**src/rtl/mips_run_ctrl_pkg.sv**
```systemverilog
// rtl/mips_run_ctrl_pkg.sv - shared state encoding and parameter defaults for the run controller
package mips_run_ctrl_pkg;

  localparam int DIV_DEFAULT    = 25000000;
  localparam int DB_CNT_DEFAULT = 500000;
  localparam int DB_CNT_W       = 20;

  typedef enum logic [1:0] {
    ST_HALT  = 2'd0,
    ST_RUN   = 2'd1,
    ST_STEP  = 2'd2,
    ST_BREAK = 2'd3
  } run_state_e;

  function automatic logic is_halted(run_state_e s);
    return (s == ST_HALT) || (s == ST_BREAK);
  endfunction

endpackage

```
**src/rtl/mips_run_ctrl_if.sv**
```systemverilog
// rtl/mips_run_ctrl_if.sv - board-side control and status bundle of the run controller
interface mips_run_ctrl_if;

  logic        run_sw;
  logic        step_btn;
  logic        bp_en;
  logic [31:0] bp_pc;
  logic [31:0] pc;
  logic        cpu_tick;
  logic [1:0]  state;
  logic        halted;
  logic [15:0] tick_cnt;

  modport master (
    output run_sw, step_btn, bp_en, bp_pc, pc,
    input  cpu_tick, state, halted, tick_cnt
  );

  modport slave (
    input  run_sw, step_btn, bp_en, bp_pc, pc,
    output cpu_tick, state, halted, tick_cnt
  );

endinterface

```
**src/rtl/mips_run_ctrl_btn_debounce.sv**
```systemverilog
// rtl/mips_run_ctrl_btn_debounce.sv - step button synchroniser, debouncer and rising-edge pulse
module btn_debounce
  import mips_run_ctrl_pkg::*;
#(
  parameter int DB_CNT = DB_CNT_DEFAULT
) (
  input  logic clk,
  input  logic rst,
  input  logic btn_i,
  output logic step_req_o
);

  localparam logic [DB_CNT_W-1:0] CNT_LAST = DB_CNT_W'(DB_CNT - 1);

  logic                sync1_q, sync2_q;
  logic                level_q, level_d;
  logic                level_prev_q;
  logic [DB_CNT_W-1:0] cnt_q, cnt_d;

  // The level only moves after DB_CNT back-to-back disagreeing samples.
  always_comb begin
    level_d = level_q;
    cnt_d   = '0;
    if (sync2_q != level_q) begin
      if (cnt_q == CNT_LAST) begin
        level_d = sync2_q;
      end else begin
        cnt_d = cnt_q + 1'b1;
      end
    end
  end

  always_ff @(posedge clk or posedge rst) begin
    if (rst) begin
      sync1_q      <= 1'b0;
      sync2_q      <= 1'b0;
      level_q      <= 1'b0;
      level_prev_q <= 1'b0;
      cnt_q        <= '0;
    end else begin
      sync1_q      <= btn_i;
      sync2_q      <= sync1_q;
      level_q      <= level_d;
      level_prev_q <= level_q;
      cnt_q        <= cnt_d;
    end
  end

  assign step_req_o = level_q & ~level_prev_q;

endmodule

```
**src/rtl/mips_run_ctrl.sv**
```systemverilog
// rtl/mips_run_ctrl.sv - HALT/RUN/STEP/BREAK controller issuing CPU clock-enable ticks
module mips_run_ctrl
  import mips_run_ctrl_pkg::*;
#(
  parameter int DIV    = DIV_DEFAULT,
  parameter int DB_CNT = DB_CNT_DEFAULT
) (
  input  logic            clk,
  input  logic            rst,
  mips_run_ctrl_if.slave  bus
);

  localparam logic [31:0] DIV_LAST = 32'(DIV - 1);

  logic        step_req;
  logic        bp_hit;
  run_state_e  state_q, state_d;
  logic [31:0] div_q, div_d, div_inc;
  logic        tick_q, tick_d;
  logic [15:0] tick_cnt_q, tick_cnt_d;

  btn_debounce #(.DB_CNT(DB_CNT)) u_btn_debounce (
    .clk        (clk),
    .rst        (rst),
    .btn_i      (bus.step_btn),
    .step_req_o (step_req)
  );

  assign bp_hit = bus.bp_en && (bus.pc == bus.bp_pc);

  always_ff @(posedge clk or posedge rst) begin
    if (rst) begin
      state_q    <= ST_HALT;
      div_q      <= '0;
      tick_q     <= 1'b0;
      tick_cnt_q <= '0;
    end else begin
      state_q    <= state_d;
      div_q      <= div_d;
      tick_q     <= tick_d;
      tick_cnt_q <= tick_cnt_d;
    end
  end

  // The tick is registered alongside the divider, so the breakpoint compare
  // uses pc one cycle ahead; pc only moves on a tick, so it is the same value.
  always_comb begin
    state_d = state_q;
    div_d   = div_q;
    div_inc = (div_q == DIV_LAST) ? 32'd0 : div_q + 32'd1;
    unique case (state_q)
      ST_HALT: begin
        if (bus.run_sw) begin
          state_d = ST_RUN;
          div_d   = '0;
        end else if (step_req) begin
          state_d = ST_STEP;
        end
      end
      ST_RUN: begin
        if (!bus.run_sw) begin
          state_d = ST_HALT;
          div_d   = '0;
        end else if ((div_inc == DIV_LAST) && bp_hit) begin
          state_d = ST_BREAK;
          div_d   = '0;
        end else begin
          div_d = div_inc;
        end
      end
      ST_STEP: begin
        state_d = ST_HALT;
      end
      ST_BREAK: begin
        if (!bus.run_sw) begin
          state_d = ST_HALT;
        end else if (step_req) begin
          state_d = ST_STEP;
        end
      end
      default: state_d = ST_HALT;
    endcase
  end

  always_comb begin
    tick_d     = (state_d == ST_STEP) || ((state_d == ST_RUN) && (div_d == DIV_LAST));
    tick_cnt_d = tick_cnt_q + {15'd0, tick_d};
  end

  assign bus.cpu_tick = tick_q;
  assign bus.state    = state_q;
  assign bus.halted   = is_halted(state_q);
  assign bus.tick_cnt = tick_cnt_q;

endmodule
```
**src/flat_wrapper.sv**
```systemverilog
// flat-port wrapper written by rule: the top's interface ports become plain ports
module mips_run_ctrl_flat import mips_run_ctrl_pkg::*;
#(
  parameter int DIV    = DIV_DEFAULT,
  parameter int DB_CNT = DB_CNT_DEFAULT
)
  (clk, rst, bus_run_sw, bus_step_btn, bus_bp_en, bus_bp_pc, bus_pc, bus_cpu_tick, bus_state, bus_halted, bus_tick_cnt);
  mips_run_ctrl_if bus_i ();
  input  logic clk;
  input  logic rst;
  input wire logic [$bits(bus_i.run_sw)-1:0] bus_run_sw;
  input wire logic [$bits(bus_i.step_btn)-1:0] bus_step_btn;
  input wire logic [$bits(bus_i.bp_en)-1:0] bus_bp_en;
  input wire logic [$bits(bus_i.bp_pc)-1:0] bus_bp_pc;
  input wire logic [$bits(bus_i.pc)-1:0] bus_pc;
  output wire logic [$bits(bus_i.cpu_tick)-1:0] bus_cpu_tick;
  output wire logic [$bits(bus_i.state)-1:0] bus_state;
  output wire logic [$bits(bus_i.halted)-1:0] bus_halted;
  output wire logic [$bits(bus_i.tick_cnt)-1:0] bus_tick_cnt;
  assign bus_i.run_sw = bus_run_sw;
  assign bus_i.step_btn = bus_step_btn;
  assign bus_i.bp_en = bus_bp_en;
  assign bus_i.bp_pc = bus_bp_pc;
  assign bus_i.pc = bus_pc;
  assign bus_cpu_tick = bus_i.cpu_tick;
  assign bus_state = bus_i.state;
  assign bus_halted = bus_i.halted;
  assign bus_tick_cnt = bus_i.tick_cnt;
  mips_run_ctrl #(.DIV(DIV), .DB_CNT(DB_CNT)) u_core (.clk(clk), .rst(rst), .bus(bus_i));
endmodule
```
**config.mk**
```make
export PLATFORM = asap7
export DESIGN_NAME = mips_run_ctrl_flat
export DESIGN_NICKNAME = d
export VERILOG_FILES = /design/src/rtl/mips_run_ctrl_pkg.sv /design/src/rtl/mips_run_ctrl_if.sv /design/src/rtl/mips_run_ctrl_btn_debounce.sv /design/src/rtl/mips_run_ctrl.sv /design/src/flat_wrapper.sv
export SDC_FILE = /design/constraint.sdc
export NUM_CORES = 1
export LEC_CHECK = 0
export ABC_CLOCK_PERIOD_IN_PS = 400
export BUFFER_PORTS_ARGS = -buffer_cell BUFx4_ASAP7_75t_R
export CORE_ASPECT_RATIO = 2
export CORE_MARGIN = 1
export CORE_UTILIZATION = 50
export CORNER = BC
export DETAILED_ROUTE_END_ITERATION = 12
export PLACE_DENSITY = 0.77
export SLEW_MARGIN = 40
export SYNTH_ARGS = -nofsm -noshare
export SYNTH_HDL_FRONTEND = slang
export SYNTH_SLANG_ARGS = --single-unit
```
**constraint.sdc**
```tcl
# times in ps, capacitances in fF
create_clock -name clk -period 400 [get_ports clk]
set_clock_uncertainty 15 [all_clocks]
set_input_delay 40 -clock clk [delete_from_list [all_inputs] [get_ports clk]]
set_output_delay 40 -clock clk [all_outputs]
set_load 2 [all_outputs]
```
==> impl_metrics.csv, run 1 <==
group,metric,value,unit
power,pwr-share-seq,33.1,%
yosys,postSynthRegisterBits,75,
placement,place_ws,-44.5,ps
yosys,ys_seq_area_share,37.1,%
placement,place_area,97.4,um2
clock_tree,htreeDepth,3,
yosys,synth_cell_types,39,
timing,finalCritPeriodShare,110,%
drt,drt-initial-drc-count,118,
grt,grt_use_total,12.2,%
grt,grt_pass1_wl,3180,um
power,p_sw,0.160,mW
floorplanning,io_pins,89,
final_layout,drive_gt1_share,39.1,%
timing,max_freq,2280,MHz
drt,wire_per_inst,2.29,um
critical_path,cp_data_required_time,419,ps
power,power,0.545,mW
clock_tree,cts-buffers-inserted,9,
floorplanning,initial_utilization,51.0,%
power,p_int,0.385,mW
status,outcome,"finished, violations left",
floorplanning,die_h,19.5,um
yosys,synthCells,565,
drt,drc_errors,0,
timing,period_needed,438,ps
placement,detailed_place_hpwl,1720,um
timing,hold_viol,0,
clock_tree,clk_pin_slew,11,ps
final_layout,nFillCells,768,
drt,via_per_inst,7.04,
critical_path,r2r-end,"u_core.bus.tick_cnt[13]",
timing,relSlewSlack,49.7,%
floorplanning,die_area,210,um2
critical_path,r2r_start,"u_core.div_q[4]",
hold_path,min_path_type,"in2reg",
final_layout,area_growth,32.5,%
hold_path,whs_endpoint,"u_core.u_btn_debounce.sync1_q",
power,p_sw_share,29.4,%
timing,grt_setup_unrepaired,"yes",
drt,first_pass_iters,6,
timing,setup_viol,17,
drt,antenna_left,0,
yosys,synth.avg_cell_area,0.136,um2
critical_path,start_kind,"flop",
clock_tree,cts.sinks,75,
timing,setup_slack,-38.0,ps
timing,worst_pin_slew,161,ps
yosys,synth_ff_type,"DFFASRHQNx1",
final_layout,utilization,67.6,%
yosys,yosysWarnings,1,
drt,postRouteWirelength,2140,um
critical_path,critPathMaxFanout,8,
grt,grt_overflow,0,
critical_path,r2r_slack,-38,ps
status,violations,"setup timing",
timing,drv_slew,0,
floorplanning,die_w,10.8,um
power,peakVddDrop,2190,uV
hold_path,min_from,"bus_step_btn",
floorplanning,core_area,150,um2
critical_path,crit_type,"reg2reg",
final_layout,n_antenna_cell,0,
grt,grt_start_max_net_pins,76,
hold_path,holdPathStages,3,
critical_path,end_kind,"flop",
power,p_comb_share,18.0,%
placement,port_buffers,88,
run,maxCapViolations,0,
clock_tree,cts_tree,"built",
yosys,async_flop_share,100,%
placement,gp_congestion,0.636,
floorplanning,rows,64,
clock_tree,clk_root_buffer_cell,"BUFx4",
power,pwr_density_cell,5360,mW/mm2
critical_path,reg2reg_depth,14,
drt,vias,6566,
grt,grt_pass1_vias,6372,
yosys,syn_area,76.7,um2
power,p_leak,63.6,nW
clock_tree,clock_latency,49,ps
clock_tree,clockBufferDepth,2,
final_layout,nets,869,
final_layout,fin_area,102,um2
power,clock_power_share,48.9,%
critical_path,cp.arrival,457,ps
## cells by family (layout without fill, tap and decap cells)
kind of cell | after synthesis | in the layout | synth area share [%]
XOR/XNOR | 46 | 46 | 9.64
flip-flops | 75 | 75 | 37.1
AND/OR/NAND/NOR | 212 | 213 | 26.4
buffers and inverters | 119 | 283 | 8.44
other | 1 | 75 | 0.0570
AO/OA/AOI/OAI | 112 | 113 | 18.4
## layout by cell type, fill, tap and decap left out, drive strengths merged, types with 3 or more instances in the layout
cell type,count
DFFASRHQN,75
OA22,15
OA21,11
AND5,16
OR5,7
OR4,17
NAND3,3
AND3,35
AND2,14
AO22,8
AO32,14
AOI22,15
NAND2,24
OR3,28
AOI21,3
OR2,13
AND4,40
OAI21,15
NOR2,16
OA211,3
XNOR2,40
INV,90
AO21,16
XOR2,6
BUF,193
TIEHI,75
OAI22,4
## timing repair
action / CTS / global route
resized for setup: 12 / 0
hold endpoints to repair: 1 / 0
setup endpoints to repair: 17 / 17
pin swaps: 23 / 13
cloned: 2 / 0
setup buffers: 4 / 2
hold buffers: 2 / 0
## registers in the layout (all words and copies together) (netlist names)
register / count
u_core.bus.cpu_tick: 1
u_core.bus.state: 2
u_core.bus.tick_cnt: 16
u_core.div_q: 32
u_core.u_btn_debounce.cnt_q: 20
u_core.u_btn_debounce.level_prev_q: 1
u_core.u_btn_debounce.level_q: 1
u_core.u_btn_debounce.sync1_q: 1
u_core.u_btn_debounce.sync2_q: 1
## power by group through the flow
stage | clock network (mW) | logic [mW] | registers (mW)
2_1_floorplan | 0 | 0.0575 | 0.185
3_3_place_gp | 0 | 0.0949 | 0.184
3_5_place_dp | 0 | 0.0956 | 0.184
4_1_cts | 0.268 | 0.0967 | 0.180
5_1_grt | 0.277 | 0.101 | 0.180
6_report | 0.267 | 0.0979 | 0.180
## critical path, cell delays in order, from the launching register on
cell and delay [ps]:
DFFASRHQNx1 42, OR5x1 38, OR4x2 44, BUFx6f 21, OR3x1 25, NAND2x1 14, AND5x1 31, AND4x1 26
AO21x1 17, OR2x2 17, AND4x1 23, AND4x1 26, AO22x2 26, AND5x1 31, XNOR2x2 22
## layer usage
layer	global-route usage, %	routed length [um]	part of all wire, %
M2	19.8	552	26
M3	28.9	1220	57
M4	2.72	185	8.6
M5	6.44	156	7.3
M6	0.0962	1	0.047
M7	1.04	21	0.98
## how the worst max path moves through the flow
stage               startpoint  slack [ps]                       to  depth (start not counted)
2_1_floorplan  u_core.div_q[0]         -56  u_core.bus.tick_cnt[15]                         17
3_3_place_gp   u_core.div_q[4]         -41   u_core.bus.tick_cnt[9]                         14
3_5_place_dp   u_core.div_q[4]         -45   u_core.bus.tick_cnt[9]                         14
4_1_cts        u_core.div_q[2]         -35   u_core.bus.tick_cnt[9]                         13
5_1_grt        u_core.div_q[4]         -41  u_core.bus.tick_cnt[13]                         13
6_report       u_core.div_q[4]         -38  u_core.bus.tick_cnt[13]                         14
## synth_stat cells (2+ instances only)
master / count / area share [%]
NAND2x1: 24 / 2.7
AND3x1: 35 / 4.0
BUFx6f: 3 / 0.57
NAND3x1: 2 / 0.42
AOI21x1: 3 / 0.46
AO32x1: 14 / 2.1
OR5x1: 7 / 1.1
AO222x2: 2 / 0.46
OR4x1: 16 / 2.1
XNOR2x2: 39 / 8.2
BUFx3: 8 / 0.91
OA222x2: 2 / 0.46
AND5x1: 16 / 2.4
OA21x2: 11 / 1.5
AND4x1: 40 / 5.3
AND2x2: 14 / 1.6
DFFASRHQNx1: 75 / 37
AO22x1: 6 / 1.0
OA22x2: 15 / 2.9
BUFx2: 21 / 2.0
OR3x1: 27 / 3.1
OAI21x1: 15 / 2.3
OA211x2: 3 / 0.46
AOI22x1: 15 / 2.9
OAI22x1: 4 / 0.76
XOR2x2: 6 / 1.3
AO221x1: 2 / 0.38
INVx1: 87 / 5.0
AO21x1: 16 / 1.8
NOR2x1: 16 / 1.8
OR2x2: 13 / 1.5
## through the flow
stage / std cells / hold slack, ps / TNS (ps)
floorplan: 639 / 15.0 / -769
global placement: 907 / 16.1 / -508
detailed placement: 907 / 16.3 / -574
CTS: 931 / 4.10 / -450
global route: 933 / 3.15 / -551
finish: 933 / 6.09 / -494
## final cells by class
cell class	count	area [um2]	share of cell area, %
timing repair buffer	180	17.2	17.0
inverter	87	3.83	3.77
clock inverter	3	0.248	0.244
sequential	75	28.4	28.0
clock buffer	13	2.29	2.25
tie	75	3.28	3.23
multi-input combinational	372	42.6	41.9
tap	128	3.73	3.67
Note: power is estimated with default switching activity, not from simulation.
==> inputs of run 2 (changes only) <==
--- a/config.mk
+++ b/config.mk
@@ -14,3 +14,3 @@
 export DETAILED_ROUTE_END_ITERATION = 12
-export PLACE_DENSITY = 0.77
+export PLACE_DENSITY = 0.76
 export SLEW_MARGIN = 40
@@ -18,2 +18,4 @@
 export SYNTH_HDL_FRONTEND = slang
+export SYNTH_HIERARCHICAL = 1
+export SYNTH_MINIMUM_KEEP_SIZE = 0
 export SYNTH_SLANG_ARGS = --single-unit
==> constraint.sdc (replaced) <==
# times in ps, capacitances in fF
create_clock -name clk -period 400 [get_ports clk]
set_clock_uncertainty 15 [all_clocks]
set_input_delay 80 -clock clk [delete_from_list [all_inputs] [get_ports clk]]
set_output_delay 80 -clock clk [all_outputs]
set_load 2 [all_outputs]
==> run 2 against run 1 <==
- count of clock-buffer cells in the layout shrank 4
- register-to-register slack got worse by 5 ps
- worst hold slack gained 12 ps
- cell count rose by 16%
- utilization is 1.5 points higher
- the flow still finishes with violations (setup timing)
- clock power decreased by 30%
- sequential share of layout area down 3.7 points
- sequential cell count stayed put
- synthesized cell count grew 12%
==> impl_metrics.csv, run 2 <==
group,metric,value,unit
final_layout,fin_cells,1080,
drt,via_per_inst,6.85,
yosys,yosys.area.top_type,"DFFASRHQNx1",
grt,m4_usage,2.19,%
power,peakVddDrop,2190,uV
placement,place_area,113,um2
clock_tree,clk_pin_slew,20,ps
timing,max_freq,2260,MHz
final_layout,layout_commonest_cell,"BUFx3",
critical_path,crit_start,"u_core/div_q[11]",
grt,globalRoutem2Util,20.1,%
clock_tree,cts_tree,"built",
clock_tree,clk_root_buffer_cell,"BUFx4",
power,pwr_density_cell,4070,mW/mm2
floorplanning,die_w,11.3,um
yosys,syn_area,86.1,um2
critical_path,crit_path_cell_trace,"OR5x1, OR3x2, OR3x1, AO222x2, OR4x1, OR4x2, BUFx3, AO31x2, AO33x2, AND5x2, AO32x2, AND5x1, XNOR2x2",
drt,first_pass_iters,4,
placement,port_buffers,88,
timing,finalCritPeriodShare,111,%
final_layout,nets,1008,
drt,drt-initial-drc-count,75,
timing,drv_slew,0,
grt,use_m3,31.4,%
final_layout,mostFrequentLayoutCells,"156 x BUFx3, 97 x BUFx4, 81 x INVx1",
placement,dp_cells,1045,
placement,detailed_place_hpwl,2010,um
final_layout,area_growth,36.2,%
yosys,ys_top_cells_by_count,"81 x INVx1, 75 x DFFASRHQNx1, 41 x OR3x1, 38 x OR4x1",
clock_tree,htreeDepth,3,
critical_path,critPathMaxFanout,7,
final_layout,largest_reg_flops,32,
clock_tree,cts.sinks,75,
drt,antenna_left,0,
grt,top_usage_layer,"M3",
timing,tns,-578,ps
final_layout,utilization,69.2,%
status,outcome,"finished, violations left",
timing,relSlewSlack,54.9,%
yosys,synth_cell_types,48,
critical_path,start_kind,"flop",
critical_path,reg2reg_depth,13,
floorplanning,rows,68,
floorplanning,initial_utilization,50.8,%
floorplanning,io_pins,89,
yosys,postSynthRegisterBits,75,
placement,gp_congestion,0.661,
drt,wire_per_inst,2.24,um
clock_tree,clockBufferDepth,2,
critical_path,r2r_start,"u_core/div_q[11]",
critical_path,cp.arrival,464,ps
grt,grt_overflow,0,
timing,setup_slack,-43.2,ps
status,violations,"setup timing",
floorplanning,die_h,20.6,um
floorplanning,die_area,232,um2
final_layout,nFillCells,880,
final_layout,drive_gt1_share,45.8,%
clock_tree,clock_latency,50,ps
yosys,async_flop_share,100,%
yosys,synth.area.top_cells,"DFFASRHQNx1 33%, XNOR2x2 6.1%, OR4x1 4.5%, OR3x1 4.2%, INVx1 4.1%",
final_layout,n_antenna_cell,0,
yosys,yosysWarnings,34,
grt,grt_pass1_vias,7274,
timing,grt_setup_unrepaired,"yes",
timing,hold_ws,17.6,ps
hold_path,min_path_type,"in2reg",
grt,grt_start_max_net_pins,52,
yosys,synth_top_cell_area_share,33.0,%
grt,grt_use_total,12.6,%
final_layout,fin_area,117,um2
yosys,synthCells,633,
grt,grt_pass1_wl,3640,um
placement,place_ws,-59.9,ps
drt,drc_errors,0,
timing,period_needed,443,ps
yosys,synth_ff_type,"DFFASRHQNx1",
yosys,synth.avg_cell_area,0.136,um2
critical_path,end_kind,"flop",
critical_path,critical_path.slowest_cell,"OR5x1",
timing,setup_viol,17,
timing,worst_pin_slew,144,ps
run,maxCapViolations,0,
power,power,0.477,mW
yosys,synth_most_common_cell,"INVx1",
drt,postRouteWirelength,2420,um
hold_path,holdPathStages,1,
drt,vias,7397,
critical_path,crit_type,"reg2reg",
power,p_leak,79.4,nW
critical_path,cp_data_required_time,420,ps
floorplanning,core_area,170,um2
critical_path,slowest_delay,47,ps
final_layout,top_register,"u_core/div_q",
hold_path,min_from,"bus_step_btn",
timing,hold_viol,0,
clock_tree,cts-buffers-inserted,9,
yosys,ys_seq_area_share,33.0,%
[run 2: cell types whose count changed after synthesis, sizes merged, moves of 14 or more]
cell	change
NOR2	+18
XOR2	+16
AND3	-16
NOR3	+14
AND4	-24
OR3	+14
OR4	+21
[run 2: per-layer routing]
metal,routed length (um),vias to the layer above
M1,-,2798
M2,628,4000
M6,0,0
M4,176,100
M5,174,0
M7,0,-
M3,1440,499
[run 2: area by class of cell]
| class | count | area, um2 | share of cell area [%] |
|---|---|---|---|
| Tie cell | 75 | 3.28 | 2.80 |
| Clock inverter | 7 | 1.11 | 0.945 |
| Inverter | 81 | 3.54 | 3.02 |
| Sequential cell | 75 | 28.4 | 24.2 |
| Timing Repair Buffer | 254 | 24.1 | 20.5 |
| Multi-Input combinational cell | 443 | 51.9 | 44.3 |
| Tap cell | 136 | 3.97 | 3.38 |
| Clock buffer | 9 | 0.919 | 0.783 |
[run 2: timing repair]
item	4_1_cts	5_1_grt
hold endpoints to repair	0	0
gates resized for setup	6	6
setup buffers	8	11
cloned	1	0
endpoints found under the setup margin	16	17
hold buffers	0	0
pin swaps	14	12
[run 2: cells by family (layout without fill, tap and decap cells)]
| group | after synthesis | after routing | synth area share, % |
|---|---|---|---|
| flip-flops | 75 | 75 | 33.0 |
| AND/OR/NAND/NOR | 256 | 256 | 29.6 |
| buffers and inverters | 114 | 351 | 7.50 |
| XOR/XNOR | 61 | 61 | 11.5 |
| other | 2 | 75 | 0.102 |
| AO/OA/AOI/OAI | 125 | 126 | 18.3 |
[run 2: final timing paths]
path	endpoint	slack, ps
setup / recovery	u_core/bus.tick_cnt[8]	-43
hold / removal	u_core/u_btn_debounce/sync1_q	18
setup reg to reg	u_core/bus.tick_cnt[8]	-43
hold reg to reg	u_core/u_btn_debounce/sync2_q	18
max in group asynchronous	u_core/div_q[18]	285
min in group asynchronous	u_core/u_btn_debounce/sync1_q	56
[run 2: critical path: cells and delay by family (launching register included)]
| family | cells | cell delay (ps) |
|---|---|---|
| xor+xnor | 1 | 20 |
| compound gates | 4 | 104 |
| simple gates | 7 | 223 |
| flops | 1 | 45 |
| buf+inv | 1 | 17 |
[run 2: where the power goes]
group	internal [mW]	total [mW]	switching, mW
Combinational	0.0613	0.112	0.0505
Sequential	0.175	0.178	0.00265
Clock	0.0677	0.188	0.120
Total	0.304	0.477	0.173
==> inputs of run 3 (changes only) <==
- CORE_UTILIZATION: 50 -> 53
- PLACE_DENSITY: 0.76 -> 0.8
==> run 3 against run 2 <==
- the run still ends with setup timing unresolved
- clock power about the same
- cell count shrank 1.5%
- worst hold slack worse by 1.0 ps
- power up 0.64%
- die area down 4.9%
- sequential power hardly changed
- utilization rose by 3.0 points
- count of clock-buffer cells in the layout is 4 higher
- non-clock buffer count fell by 12
- critical endpoint is now u_core/bus.tick_cnt[11]
- largest power group unchanged
- combinational power is essentially flat
- highest routed layer is now M7
- maximum frequency fell by 0.75%
==> impl_metrics.csv, run 3 (same netlist as run 2, synthesis figures left out) <==
group,metric,value,unit
final_layout,fin_cells,1064,
floorplanning,die_area,221,um2
timing,worst_pin_slew,145,ps
clock_tree,clockBufferDepth,2,
grt,grt_pass1_vias,7276,
power,power,0.480,mW
final_layout,drive_gt1_share,44.5,%
placement,detailed_place_hpwl,1970,um
power,pwr_density_cell,4170,mW/mm2
drt,vias,7500,
final_layout,utilization,72.2,%
critical_path,start_kind,"flop",
drt,first_pass_iters,4,
timing,relSlewSlack,54.8,%
status,violations,"setup timing",
placement,port_buffers,88,
final_layout,ff_latch_area,28.4,um2
drt,via_per_inst,7.05,
timing,max_freq,2240,MHz
drt,wire_per_inst,2.22,um
clock_tree,cts_tree,"built",
final_layout,nFillCells,790,
grt,grt_pass1_wl,3580,um
timing,period_needed,447,ps
floorplanning,rows,66,
timing,drv_slew,0,
critical_path,cp.arrival,467,ps
final_layout,nets,996,
final_layout,largest_reg_flops,32,
clock_tree,clk_root_buffer_cell,"BUFx4",
power,peakVddDrop,1870,uV
grt,grt_start_max_net_pins,52,
clock_tree,hold_buffers,0,
floorplanning,die_w,11.0,um
grt,grt_use_total,13.0,%
floorplanning,io_pins,89,
run,maxCapViolations,0,
timing,setup_viol,16,
drt,drc_errors,0,
timing,hold_viol,0,
clock_tree,cts.sinks,75,
drt,postRouteWirelength,2370,um
timing,setup_slack,-46.5,ps
timing,finalCritPeriodShare,112,%
timing,grt_setup_unrepaired,"yes",
floorplanning,core_area,160,um2
hold_path,min_path_type,"reg2reg",
floorplanning,die_h,20.0,um
clock_tree,cts-buffers-inserted,9,
placement,dp_cells,1039,
critical_path,critPathMaxFanout,7,
critical_path,cp_data_required_time,420,ps
final_layout,multi_input_area,51.4,um2
final_layout,area_growth,33.8,%
clock_tree,htreeDepth,3,
critical_path,end_kind,"flop",
drt,antenna_left,0,
clock_tree,clock_latency,49,ps
final_layout,top_register,"u_core/div_q",
timing,hold_ws,16.6,ps
placement,gp_congestion,0.695,
final_layout,layout_commonest_cell,"BUFx3",
clock_tree,clk_pin_slew,19,ps
final_layout,n_antenna_cell,0,
critical_path,crit_type,"reg2reg",
power,p_leak,77.1,nW
status,outcome,"finished, violations left",
final_layout,mostFrequentLayoutCells,"143 x BUFx3, 97 x BUFx4, 81 x INVx1",
drt,drt-initial-drc-count,80,
floorplanning,initial_utilization,53.9,%
grt,grt_overflow,0,
-- run 3: cell types whose count changed in the layout (fill, tap and decap cells not counted), moves of 2 or more --
cell	delta
AND5x2	-3
AND5x1	+3
OR3x2	-2
OR3x1	+2
BUFx2	+2
BUFx3	-13
BUFx8	+2
-- run 3: repair_timing --
item	4_1_cts	5_1_grt
gates resized for setup	5	0
pin swaps	8	1
setup endpoints to repair	16	16
setup buffers	7	1
gates cloned	1	0
hold endpoints to repair	0	0
-- run 3: layout make-up --
type                       count  area share (%)
multi-input combinational    443            44.6
sequential                    75            24.7
timing repair buffer         242            20.0
tap                          132            3.34
inverter                      81            3.07
tie                           75            2.85
clock buffer                  13            1.23
clock inverter                 3           0.228
-- run 3: worst max-delay path, cell delays in order, from the launching register on --
cell	delay, ps
DFFASRHQNx1	53
OR5x1	45
OR3x2	39
OR3x1	27
AO222x2	30
OR4x1	28
OR4x2	37
BUFx3	18
OR2x2	19
AND5x1	19
AND5x1	19
AO32x2	33
AND5x1	24
XNOR2x2	21
-- run 3: per-layer routing --
| metal | wire length (um) | share of wire [%] | GRT usage (%) | vias up |
|---|---|---|---|---|
| M1 | - | - | - | 2771 |
| M2 | 598 | 25 | 20.0 | 4028 |
| M3 | 1370 | 58 | 31.9 | 549 |
| M4 | 177 | 7.5 | 2.37 | 148 |
| M5 | 204 | 8.6 | 7.57 | 2 |
| M6 | 0 | 0 | 0.0293 | 2 |
| M7 | 10 | 0.42 | 0.456 | - |
-- run 3: path summary, 6_finish.rpt --
check                      slack (ps)                       endpoint  cells after the start                          start
max                               -47        u_core/bus.tick_cnt[11]                     13               u_core/div_q[11]
min                                17  u_core/u_btn_debounce/sync2_q                      1  u_core/u_btn_debounce/sync1_q
max reg2reg                       -47        u_core/bus.tick_cnt[11]                     13               u_core/div_q[11]
min reg2reg                        17  u_core/u_btn_debounce/sync2_q                      1  u_core/u_btn_debounce/sync1_q
max in group asynchronous         285               u_core/div_q[29]                      3                            rst
min in group asynchronous          55         u_core/bus.tick_cnt[7]                      3                            rst
-- run 3: power breakdown --
part,switching [mW],internal [mW],total [mW]
registers,0.00289,0.176,0.178
clock network,0.103,0.0871,0.191
logic,0.0499,0.0615,0.112
-- run 3: stage by stage --
stage,worst slack [ps],TNS [ps],area [um2]
CTS,-37.5,-485,115
global placement,-58.6,-804,113
finish,-46.5,-628,115
floorplan,-32.2,-363,89.4
detailed placement,-61.3,-840,113
global route,-49.2,-655,115
